### src/rtl/mm_host_pkg.sv
// mm_host_pkg: state encoding and operand/result count helpers for the matrix-multiply host.
package mm_host_pkg;
  typedef enum logic [2:0] {LOAD, START, SEND, WAIT, CAPT, DRAIN} state_t;
  function automatic int ops(input int n);
    return 2 * n * n;
  endfunction
  function automatic int res(input int n);
    return n * n;
  endfunction
endpackage

### src/rtl/mm_host_buf.sv
// mm_host_buf: single-clock byte RAM, one write port and one asynchronous read port.
module mm_host_buf #(
  parameter int DW = 8,
  parameter int DEPTH = 8,
  parameter int AW = $clog2(DEPTH)
) (
  input  logic          clk,
  input  logic          we,
  input  logic [AW-1:0] waddr,
  input  logic [DW-1:0] wdata,
  input  logic [AW-1:0] raddr,
  output logic [DW-1:0] rdata
);
  logic [DW-1:0] mem [DEPTH];
  always_ff @(posedge clk)
    if (we) mem[waddr] <= wdata;
  assign rdata = mem[raddr];
endmodule

### src/rtl/mm_host.sv
// mm_host: host-side sequencer that loads A/B operands, streams them to a multiplier and drains C.
// Optional watchdog on the done wait is enabled by defining MM_HOST_TIMEOUT_EN.
module mm_host
  import mm_host_pkg::*;
#(
  parameter int DW = 8,
  parameter int N = 4,
  parameter int TO_CYC = 1024
) (
  input  logic          clk,
  input  logic          reset,
  input  logic [DW-1:0] in_data,
  input  logic          in_valid,
  output logic          in_ready,
  output logic [DW-1:0] out_data,
  output logic          out_valid,
  input  logic          out_ready,
  output logic          acc_start,
  output logic [DW-1:0] acc_data_in,
  input  logic [DW-1:0] acc_data_out,
  input  logic          acc_done,
  output logic          busy,
  output logic          err
);
  localparam int OPS = ops(N);
  localparam int RES = res(N);
  localparam int AW = $clog2(OPS);
  localparam int CW = AW + 1;
  state_t state, state_d;
  logic [CW-1:0] idx, idx_d;
  logic [DW-1:0] op_rd;
  logic last, adv, to;
  // One index serves every phase; its terminal value depends on whether operands or results are walked.
  assign last = idx == ((state == LOAD || state == SEND) ? CW'(OPS - 1) : CW'(RES - 1));
  assign in_ready = state == LOAD;
  assign busy = state != LOAD;
  assign acc_start = state == START;
  assign acc_data_in = state == SEND ? op_rd : '0;
  assign out_valid = state == DRAIN;
  mm_host_buf #(.DW(DW), .DEPTH(OPS)) u_op (
    .clk(clk), .we(state == LOAD && in_valid), .waddr(idx[AW-1:0]), .wdata(in_data),
    .raddr(idx[AW-1:0]), .rdata(op_rd)
  );
  mm_host_buf #(.DW(DW), .DEPTH(OPS)) u_res (
    .clk(clk), .we(state == CAPT), .waddr(idx[AW-1:0]), .wdata(acc_data_out),
    .raddr(idx[AW-1:0]), .rdata(out_data)
  );
  always_comb begin
    adv = (state == LOAD && in_valid) || state == SEND || state == CAPT || (state == DRAIN && out_ready);
    idx_d = adv ? (last ? '0 : idx + CW'(1)) : idx;
    state_d = state;
    case (state)
      LOAD:    state_d = adv && last ? START : LOAD;
      START:   state_d = SEND;
      SEND:    state_d = last ? WAIT : SEND;
      WAIT:    state_d = acc_done ? CAPT : (to ? LOAD : WAIT);
      CAPT:    state_d = last ? DRAIN : CAPT;
      DRAIN:   state_d = adv && last ? LOAD : DRAIN;
      default: state_d = LOAD;
    endcase
  end
  always_ff @(posedge clk or posedge reset)
    if (reset) begin
      state <= LOAD;
      idx <= '0;
    end else begin
      state <= state_d;
      idx <= idx_d;
    end
`ifdef MM_HOST_TIMEOUT_EN
  localparam int TW = $clog2(TO_CYC + 1);
  logic [TW-1:0] wd;
  logic err_q;
  assign to = state == WAIT && !acc_done && wd == TW'(TO_CYC - 1);
  assign err = err_q;
  always_ff @(posedge clk or posedge reset)
    if (reset) begin
      wd <= '0;
      err_q <= 1'b0;
    end else begin
      wd <= state == WAIT ? wd + TW'(1) : '0;
      if (to) err_q <= 1'b1;
    end
`else
  assign to = 1'b0;
  assign err = 1'b0;
`endif
endmodule

### config.mk
export PLATFORM = asap7
export DESIGN_NAME = mm_host
export DESIGN_NICKNAME = d
export VERILOG_FILES = /design/src/rtl/mm_host_pkg.sv /design/src/rtl/mm_host_buf.sv /design/src/rtl/mm_host.sv
export SDC_FILE = /design/constraint.sdc
export NUM_CORES = 1
export LEC_CHECK = 0
export BUFFER_PORTS_ARGS = -buffer_cell BUFx2_ASAP7_75t_R
export CELL_PAD_IN_SITES_DETAIL_PLACEMENT = 1
export CELL_PAD_IN_SITES_GLOBAL_PLACEMENT = 2
export CORE_MARGIN = 1
export CORE_UTILIZATION = 42
export CORNER = BC
export DETAILED_ROUTE_END_ITERATION = 8
export PLACE_DENSITY_LB_ADDON = 0.3
export RECOVER_POWER = 100
export SYNTH_ARGS = -nofsm -noshare
export SYNTH_HDL_FRONTEND = slang
export SYNTH_SLANG_ARGS = --single-unit
### constraint.sdc
# times in ps, capacitances in fF
create_clock -name clk -period 350 [get_ports clk]
set_clock_uncertainty 5 [all_clocks]
set_input_delay 105 -clock clk [delete_from_list [all_inputs] [get_ports clk]]
set_output_delay 105 -clock clk [all_outputs]
set_load 1 [all_outputs]
### asap7_excerpts/config.mk
# Excerpt of asap7/config.mk
# The design's config.mk overrides what is set with ?=.
export DONT_USE_CELLS          = *x1p*_ASAP7* *xp*_ASAP7*
export DONT_USE_CELLS          += SDF* ICG*
export MIN_ROUTING_LAYER       ?= M2
export MIN_CLK_ROUTING_LAYER   ?= M4
export MAX_ROUTING_LAYER       ?= M7
### asap7_excerpts/tech.lef
# Excerpt of asap7/lef/asap7_tech_1x_201209.lef
LAYER M2
  TYPE ROUTING ;
  DIRECTION HORIZONTAL ;
  WIDTH 0.018 ;
  PITCH 0.045 0.036 ;
END M2
LAYER M3
  TYPE ROUTING ;
  DIRECTION VERTICAL ;
  PITCH 0.036 ;
  WIDTH 0.018 ;
END M3
LAYER M4
  TYPE ROUTING ;
  DIRECTION HORIZONTAL ;
  PITCH 0.048 ;
  WIDTH 0.024 ;
END M4
LAYER M5
  TYPE ROUTING ;
  DIRECTION VERTICAL ;
  PITCH 0.048 ;
  WIDTH 0.024 ;
END M5
LAYER M6
  TYPE ROUTING ;
  DIRECTION HORIZONTAL ;
  PITCH 0.064 ;
  WIDTH 0.032 ;
END M6
LAYER M7
  TYPE ROUTING ;
  DIRECTION VERTICAL ;
  PITCH 0.064 ;
  WIDTH 0.032 ;
  TYPE ROUTING ;
  DIRECTION VERTICAL ;
END M7
# Excerpt of asap7/lef/asap7sc7p5t_28_R_1x_220121a.lef
SITE asap7sc7p5t
  CLASS CORE ;
  SIZE 0.054 BY 0.270 ;
END asap7sc7p5t
### asap7_excerpts/setRC.tcl
# Excerpt of asap7/setRC.tcl
# kohm/um and fF/um, for estimates until the routed wires are extracted.
set_layer_rc -layer M2 -resistance 4.62311E-02 -capacitance 1.84542E-01
set_layer_rc -layer M3 -resistance 3.63251E-02 -capacitance 1.53955E-01
set_layer_rc -layer M4 -resistance 2.03083E-02 -capacitance 1.89434E-01
set_layer_rc -layer M5 -resistance 1.93005E-02 -capacitance 1.71593E-01
set_layer_rc -layer M6 -resistance 1.18619E-02 -capacitance 1.76146E-01
set_layer_rc -layer M7 -resistance 1.25311E-02 -capacitance 1.47030E-01
set_wire_rc -signal -resistance 3.23151E-02 -capacitance 1.73323E-01
set_wire_rc -clock -resistance 5.13971E-02 -capacitance 1.44549E-01
### asap7_excerpts/cells.lib
/* Parts of the Liberty data used for synthesis and timing (excerpt, values as in the source).
   Cells: for some kinds of gate, the type with the most instances after synthesis. It also covers
   part of the worst setup path after synthesis. Some of that path's arcs have their delay table, in
   full. Units and nominal conditions, the same in each file, are given once. Everything else is
   left out. */
/* asap7/lib/NLDM/asap7sc7p5t_OA_RVT_FF_nldm_211120.lib.gz */
library (asap7sc7p5t_OA_RVT_FF_nldm_211120) {
  delay_model : table_lookup;
  capacitive_load_unit (1,ff);
  leakage_power_unit : "1pW";
  time_unit : "1ps";
  voltage_unit : "1V";
  nom_temperature : 0;
  nom_voltage : 0.77;
  operating_conditions (PVT_0P77V_0C) {
    process : 1;
    temperature : 0;
    voltage : 0.77;
  }
  cell (OA21x2_ASAP7_75t_R) {
    area : 0.10206;
    leakage_power () {
      value : 118.393;
    }
    pin (Y) {
      direction : output;
      function : "(A1 * B) + (A2 * B)";
      max_capacitance : 92.16;
    }
    pin (A1) {
      direction : input;
      capacitance : 0.618357;
    }
    pin (A2) {
      direction : input;
      capacitance : 0.64849;
    }
    pin (B) {
      direction : input;
      capacitance : 0.636321;
    }
  }
}
/* asap7/lib/NLDM/asap7sc7p5t_SIMPLE_RVT_FF_nldm_211120.lib.gz */
library (asap7sc7p5t_SIMPLE_RVT_FF_nldm_250407) {
  lu_table_template (delay_template_7x7) {
    variable_1 : input_net_transition;
    variable_2 : total_output_net_capacitance;
  }
  cell (NAND2x1_ASAP7_75t_R) {
    area : 0.08748;
    cell_leakage_power : 73.0228;
    leakage_power () {
      value : 73.0228;
    }
    pin (Y) {
      direction : output;
      function : "(!A) + (!B)";
      max_capacitance : 46.08;
    }
    pin (A) {
      direction : input;
      capacitance : 1.07898;
    }
    pin (B) {
      direction : input;
      capacitance : 1.08055;
    }
  }
  cell (OR4x1_ASAP7_75t_R) {
    area : 0.10206;
    pin (Y) {
      direction : output;
      function : "(A) + (B) + (C) + (D)";
      max_capacitance : 46.08;
      timing () {
        related_pin : "D";
        timing_sense : positive_unate;
        timing_type : combinational;
        cell_fall (delay_template_7x7) {
          index_1 ("5, 10, 20, 40, 80, 160, 320");
          index_2 ("0.72, 1.44, 2.88, 5.76, 11.52, 23.04, 46.08");
          values ( \
            "25.4774, 28.3551, 33.0621, 40.9857, 55.1036, 82.0395, 135.341", \
            "26.2724, 29.148, 33.85, 41.7729, 55.8902, 82.8226, 136.125", \
            "27.7786, 30.6621, 35.3639, 43.2724, 57.4055, 84.3501, 137.654", \
            "30.1552, 33.0999, 37.8695, 45.8455, 59.9948, 86.9274, 140.229", \
            "33.5614, 36.5843, 41.473, 49.6212, 63.9987, 91.0379, 144.367", \
            "39.403, 42.5948, 47.7187, 56.1561, 70.6351, 97.8213, 151.307", \
            "50.4451, 53.9127, 59.4377, 68.282, 83.3181, 110.779, 164.325" \
          );
        }
      }
    }
    pin (A) {
      direction : input;
      capacitance : 0.65693;
    }
    pin (B) {
      direction : input;
      capacitance : 0.613645;
    }
    pin (C) {
      direction : input;
      capacitance : 0.612334;
    }
    pin (D) {
      direction : input;
      capacitance : 0.630443;
    }
  }
}
/* asap7/lib/NLDM/asap7sc7p5t_SEQ_RVT_FF_nldm_220123.lib */
library (asap7sc7p5t_SEQ_RVT_FF_nldm_220123) {
  lu_table_template (delay_template_7x7) {
    variable_1 : input_net_transition;
    variable_2 : total_output_net_capacitance;
  }
  cell (DFFASRHQNx1_ASAP7_75t_R) {
    area : 0.37908;
    pin (QN) {
      direction : output;
      function : "IQN";
      max_capacitance : 46.08;
      timing () {
        related_pin : "CLK";
        timing_sense : non_unate;
        timing_type : rising_edge;
        cell_rise (delay_template_7x7) {
          index_1 ("5, 10, 20, 40, 80, 160, 320");
          index_2 ("0.72, 1.44, 2.88, 5.76, 11.52, 23.04, 46.08");
          values ( \
            "36.9439, 40.4758, 46.3054, 55.9834, 72.4464, 103.23, 163.707", \
            "38.459, 42.001, 47.8334, 57.5094, 74.0094, 104.727, 165.441", \
            "41.1668, 44.7092, 50.5411, 60.2201, 76.7139, 107.432, 168.159", \
            "45.1073, 48.6359, 54.4694, 64.1477, 80.6348, 111.372, 172.001", \
            "50.24, 53.786, 59.6159, 69.2883, 85.7843, 116.456, 177.253", \
            "56.9003, 60.432, 66.263, 75.9417, 92.3965, 123.158, 183.723", \
            "64.9872, 68.507, 74.3301, 83.9773, 100.474, 131.281, 191.669" \
          );
        }
      }
    }
    pin (CLK) {
      direction : input;
      capacitance : 0.503152;
    }
    pin (D) {
      direction : input;
      capacitance : 0.623429;
    }
    pin (RESETN) {
      direction : input;
      capacitance : 0.802909;
    }
    pin (SETN) {
      direction : input;
      capacitance : 1.16446;
    }
    ff (IQN,IQNN) {
      clear : "!SETN";
      clocked_on : "CLK";
      next_state : "!D";
      preset : "!RESETN";
    }
  }
  cell (DFFHQNx1_ASAP7_75t_R) {
    area : 0.2916;
    leakage_power () {
      value : 150.698;
    }
    pin (QN) {
      direction : output;
      function : "IQN";
      max_capacitance : 46.08;
    }
    pin (CLK) {
      direction : input;
      capacitance : 0.52201;
    }
    pin (D) {
      direction : input;
      capacitance : 0.62135;
    }
    ff (IQN,IQNN) {
      clocked_on : "CLK";
      next_state : "!D";
    }
  }
}
=== Word-level counts from Yosys, hierarchy flattened ===
Memories as Yosys holds them, arrays and structs flattened.
Cells that the tools add are included.

* Bits in latches: 0
* Bits of input ports: 21
* Word-level logic and storage cells: 33
* Memories kept: 2
* Bits in registers: 9
* Output and inout bits: 21
* Bits in writable memories: 512
* Memory bits (read-only): 0

{| class="wikitable"
|+ Memories
! memory !! words !! width !! read ports !! clocked after Yosys merged registers in !! wr ports !! line !! source
|-
| u_op.mem || 32 || 8 || 1 || 0 || 1 || mm_host_buf.sv:14 || <nowiki>logic [DW-1:0] mem [DEPTH];</nowiki>
|-
| u_res.mem || 32 || 8 || 1 || 0 || 1 || mm_host_buf.sv:14 ||
|}

* Order comparisons: 0
* Reductions and logical operators: 9
* Bitwise gates (word level): 0
* Add/subtract/negate cells: 1
* Multiplexer cells: 13
* $mul: 0
* Equal/unequal tests: 6
* Div/mod/pow operators: 0
* Shift-type cells: 0

{| class="wikitable"
|+ Operator list
! operator !! count
|-
| 3-bit one-hot mux with 6 select lines || 1
|-
| 8-bit 2-to-1 mux || 1
|-
| 1-bit 2-to-1 mux || 7
|-
| 6-bit by 1-bit adder with 6-bit output (second input constant) || 1
|-
| 3-bit by 2-bit equality test with 1-bit output (second input constant) || 2
|-
| 3-bit equality test (second input constant) || 2
|-
| 6-bit by 5-bit equality test with 1-bit output || 1
|-
| 3-bit 2-to-1 mux || 2
|-
| 6-bit 2-to-1 mux || 1
|-
| 5-bit 2-to-1 mux || 1
|-
| 1-bit logical OR || 4
|-
| 3-bit by 1-bit equality test with 1-bit output (second input constant) || 1
|-
| 1-bit logical AND || 3
|-
| 3-bit zero test || 1
|-
| 3-bit nonzero test || 1
|}

=== Longest topological paths before layout ===
* Depth after elaboration: 8
* Depth in mapped cells: 9

=== Cells and area by module ===
A second synthesis with hierarchy kept.

* Cells, all modules: 2846
* Area, all modules: 359.178 um^2

{| class="wikitable"
|+ By module, submodules not included
! module !! area an instance (um^2) !! times used !! seq. area each (um^2) !! cells an instance
|-
| mm_host_buf || 174.814 || 2 || 74.650 || 1386
|-
| mm_host || 9.550 || 1 || 3.412 || 74
|}

=== Worst setup path after synthesis ===
Ideal clock, no wire load.

* Kind: register to output
* Start point: reg idx[2]
* End point: out out_data[1]
* Setup slack: 40.4 ps
* Arrival: 199.6 ps
* Cell stages (with the launch flop): 8
* Path through: DFFASRHQNx1 > INVx1 > BUFx3 > AND2x2 > BUFx3 > OA21x2 > OR4x1 > OR4x1

* Word-level cells in the longest chain between the ends: 1

{| class="wikitable"
|+ Ends and longest elaborated chain
! what !! line !! source
|-
| start: declaration || mm_host.sv:30 || <nowiki>logic [CW-1:0] idx, idx_d;</nowiki>
|-
| start signal: assignment || mm_host.sv:68 || <nowiki>idx <= idx_d;</nowiki>
|-
| memory 32 x 8 bit || n/a ||
|-
| end: declaration || mm_host.sv:15 || <nowiki>output logic [DW-1:0] out_data,</nowiki>
|}

Every way passes these cells.

=== Worst setup path in the final report ===
* Start point: reg idx[1]
* End point: out out_data[7]

Same word-level chain as after synthesis.

=== The excerpt's cells in the synthesized netlist ===
{| class="wikitable"
|+ Instances and area
! cell type !! count !! area of all instances (um^2)
|-
| NAND2x1 || 563 || 49.251
|-
| DFFHQNx1 || 512 || 149.299
|-
| OA21x2 || 331 || 33.782
|-
| OR4x1 || 35 || 3.572
|-
| DFFASRHQNx1 || 9 || 3.412
|-
| types not in the excerpt (31) || 1376 || 120.198
|-
| all cells || 2826 || 359.514
|}

=== Worst setup path after synthesis, arc by arc ===
Ideal clock, no wire load.

* Kind: register to output
* Launch clock arrival: 0.0 ps

{| class="wikitable"
|+ Arcs
! cell type !! pins !! transitions !! slew at the input (ps) !! fanout !! load capacitance (fF) !! cell delay (ps)
|-
| DFFASRHQNx1 || CLK to QN || rise to rise || 0.0 || 6 || 3.79 || 47.8
|-
| INVx1 || A to Y || rise to fall || 32.6 || 4 || 2.65 || 16.3
|-
| BUFx3 || A to Y || fall to fall || 20.2 || 10 || 6.47 || 21.8
|-
| AND2x2 || A to Y || fall to fall || 14.1 || 9 || 6.54 || 24.9
|-
| BUFx3 || A to Y || fall to fall || 19.7 || 10 || 7.95 || 22.9
|-
| OA21x2 || B to Y || fall to fall || 16.5 || 1 || 0.61 || 14.9
|-
| OR4x1 || B to Y || fall to fall || 6.1 || 1 || 0.63 || 23.6
|-
| OR4x1 || D to Y || fall to fall || 9.4 || 1 || 1.00 || 27.3
|}

* Arrival: 199.6 ps
* Data required time: 240.0 ps
* Setup slack: 40.4 ps

==> run metrics <==
Mapped Cells=2826; top cell type's share of synthesized area=41.53%; Antenna Nets Post-Route=0; CTS max path bufs=3; ANT cells=0; pwr/cell area=32500 mW/mm^2; most frequent cells in the layout=NAND2x1, DFFHQNx1, OA21x2; DRT Pass-1 Iters=4; RR Startpoint=idx[0]; sequential power share=40.8%; slew at the pin with the worst max-slew slack=134.7 ps; Lkg Pwr=243.9 nW; final core utilization=44.40%; nets@finish=2811; cts hold-fix bufs=0; R2R cell count=8; Setup crit start kind=register; Primary FF master, synth=DFFHQNx1; Core Area=851.9 sq um; max cap viols=0; Crit. End Element=output port; pre-CTS WS=1.185 ps; CTS tree=done; Setup violations, final=16; 1st-iter DRT viols=571; layout cell share with drive strength beyond 1=29.60%; unrepaired setup endpoints after global routing=true; Slew Limit Fails=0; gr usage total=11.14%; Port Buffer Count=40; sequential-to-total area share from yosys stat=42.48%; crit path launch=idx[1]; Sw Share=33.84%; Synth Area per Inst=0.1272 sq um; Synth Cell Area=359.5 sq um; Worst slew margin=57.89%; async set-or-reset flop fraction in the synthesized netlist=1.727%; Clock transition at path regs=19 ps; Area contributors post-synth=DFFHQNx1, NAND2x1, OA21x2; post-synthesis cell type count=36; RR Endpoint=u_res.mem[28][0]; Max Freq=2347 MHz; Area growth syn-to-layout=5.215%; CTS Root Cell=BUFx8; final wirelength=9383 microns; DR WL/cell=3.044 microns; Worst VDD drop=0.008804 V; yosys warns=1; CTS buffer count=29; Synth area leader=DFFHQNx1; fin crit share=121.7%; largest net degree at the start of global routing=53; I/O Pins=42; Logic pwr share=45.0%; number of core rows=108; worst-path fanout max=30; mean number of vias per cell=8.016; Filler cells=5241; internal reg-to-reg setup slack=1 ps; Clock Latency Late Sink=79 ps; Clk network pwr share=14.3%; via count=24705; cell-internal power=8.135 mW; critical path class=register to output port; number of synthesized register bits=521; Sw Pwr=4.160 mW; fin crit period=426.0 ps; PnR worst setup slack=-76.03 ps; status=finished with violations; commonest non-fill, non-tap cell in the layout=NAND2x1; placed wire-length estimate=6074 microns; die height=31.26 microns; vias in the first global route=22571; failing checks=setup timing; H-tree levels=1; first-pass GRT wire length=13530 microns; initial core utilization=42.20%; clk sinks=521; Final Hold Vio Count=0; gr ovfl total=0; DRC=0; Hold Crit Class=input pin to asynchronous set/reset pin; CP Data Required Time=240 ps; CP arrival=316 ps; DIE AREA=977.0 sq um; Die Width=31.26 microns; RD Place Congestion=0.5990
## sequential cells by signal, summed over array words and instances, names as in the netlist
name	count
state	3
u_op.mem	256
u_res.mem	256
idx	6
## per-stage QoR
step,setup TNS (ps),instance area (sq um),cells,total power [mW],hold slack [ps]
6_report,-1128,378.3,3082,12.30,32.09
5_1_grt,-1390,378.3,3082,12.65,24.91
4_1_cts,-1168,376.1,3054,12.16,24.95
3_5_place_dp,0,358.0,2976,10.15,33.28
3_3_place_gp,0,358.0,2976,10.10,32.68
2_1_floorplan,0,359.9,2834,9.434,31.89
## metal layers
metal	global-route usage, %	wire length (microns)	vias up
M7	0	0	-
M6	0	0	0
M5	1.261	150	0
M4	1.095	532	98
M3	24.87	4890	1002
M2	26.32	3809	14267
M1	-	-	9338
## power groups by stage
stage	clock network [mW]	logic (mW)	registers, mW
6_report	1.76	5.53	5.01
5_1_grt	1.83	5.75	5.07
4_1_cts	1.77	5.37	5.02
3_5_place_dp	0	5.05	5.10
3_3_place_gp	0	5.01	5.09
2_1_floorplan	0	4.42	5.01
## cell usage after synthesis (2+ instances only)
cell,instances
OR3x1,12
AO32x1,11
AND4x1,10
AND5x2,2
OA31x2,8
AO33x2,15
BUFx4f,8
BUFx6f,17
OR4x1,35
DFFASRHQNx1,9
BUFx3,83
OA21x2,331
AND2x4,12
AND2x2,16
NAND2x1,563
OA211x2,204
OR5x1,14
NAND2x2,6
NOR2x1,167
OR2x2,12
AND3x1,113
AO21x1,279
BUFx2,133
OAI21x1,6
DFFHQNx1,512
INVx1,235
XNOR2x2,3
INVx2,2
## worst max-delay path by stage
| stage | to | slack [ps] | cells past startpoint |
|---|---|---|---|
| after global routing | acc_data_in[4] | -88 | 9 |
| after CTS | out_data[7] | -78 | 9 |
| after global placement | acc_data_in[6] | 3 | 7 |
| after floorplan | out_data[1] | 40 | 7 |
| final | out_data[7] | -76 | 7 |
| after detailed placement | acc_data_in[6] | 1 | 7 |
## cell type report
type / count / area, sq um / area share (%)
flip-flops and latches: 521 / 152.7 / 40.37
multi-input cells: 1824 / 174.6 / 46.15
inverters: 237 / 10.54 / 2.787
clock inverters: 8 / 0.8602 / 0.2274
clock buffers: 44 / 11.47 / 3.033
tie cells: 10 / 0.4374 / 0.1156
well taps: 271 / 7.902 / 2.089
repair buffers: 167 / 19.76 / 5.223
## kinds of logic (layout without fill, tap and decap cells)
family	Yosys count	count (layout)	share of synthesized area (%)
other cells	2	10	0.02433
compound gates	856	856	24.52
xor+xnor	3	3	0.1338
flops	521	521	42.48
simple gates	965	965	24.22
buf+inv	479	456	8.630
## critical path, cell delays in order, from the launching register on
cell         delay, ps
DFFASRHQNx1         51
INVx2               12
BUFx6f              19
OA211x2             40
OA21x2              18
OR4x1               33
OR5x1               34
BUFx3               15
## timing repair
action                                  CTS  global route
gates resized for setup                  69            33
setup buffers                            15            19
pin swaps                                 6            16
cloned                                   11             9
endpoints found under the setup margin   16            16
(Power assumes the default switching activity.)
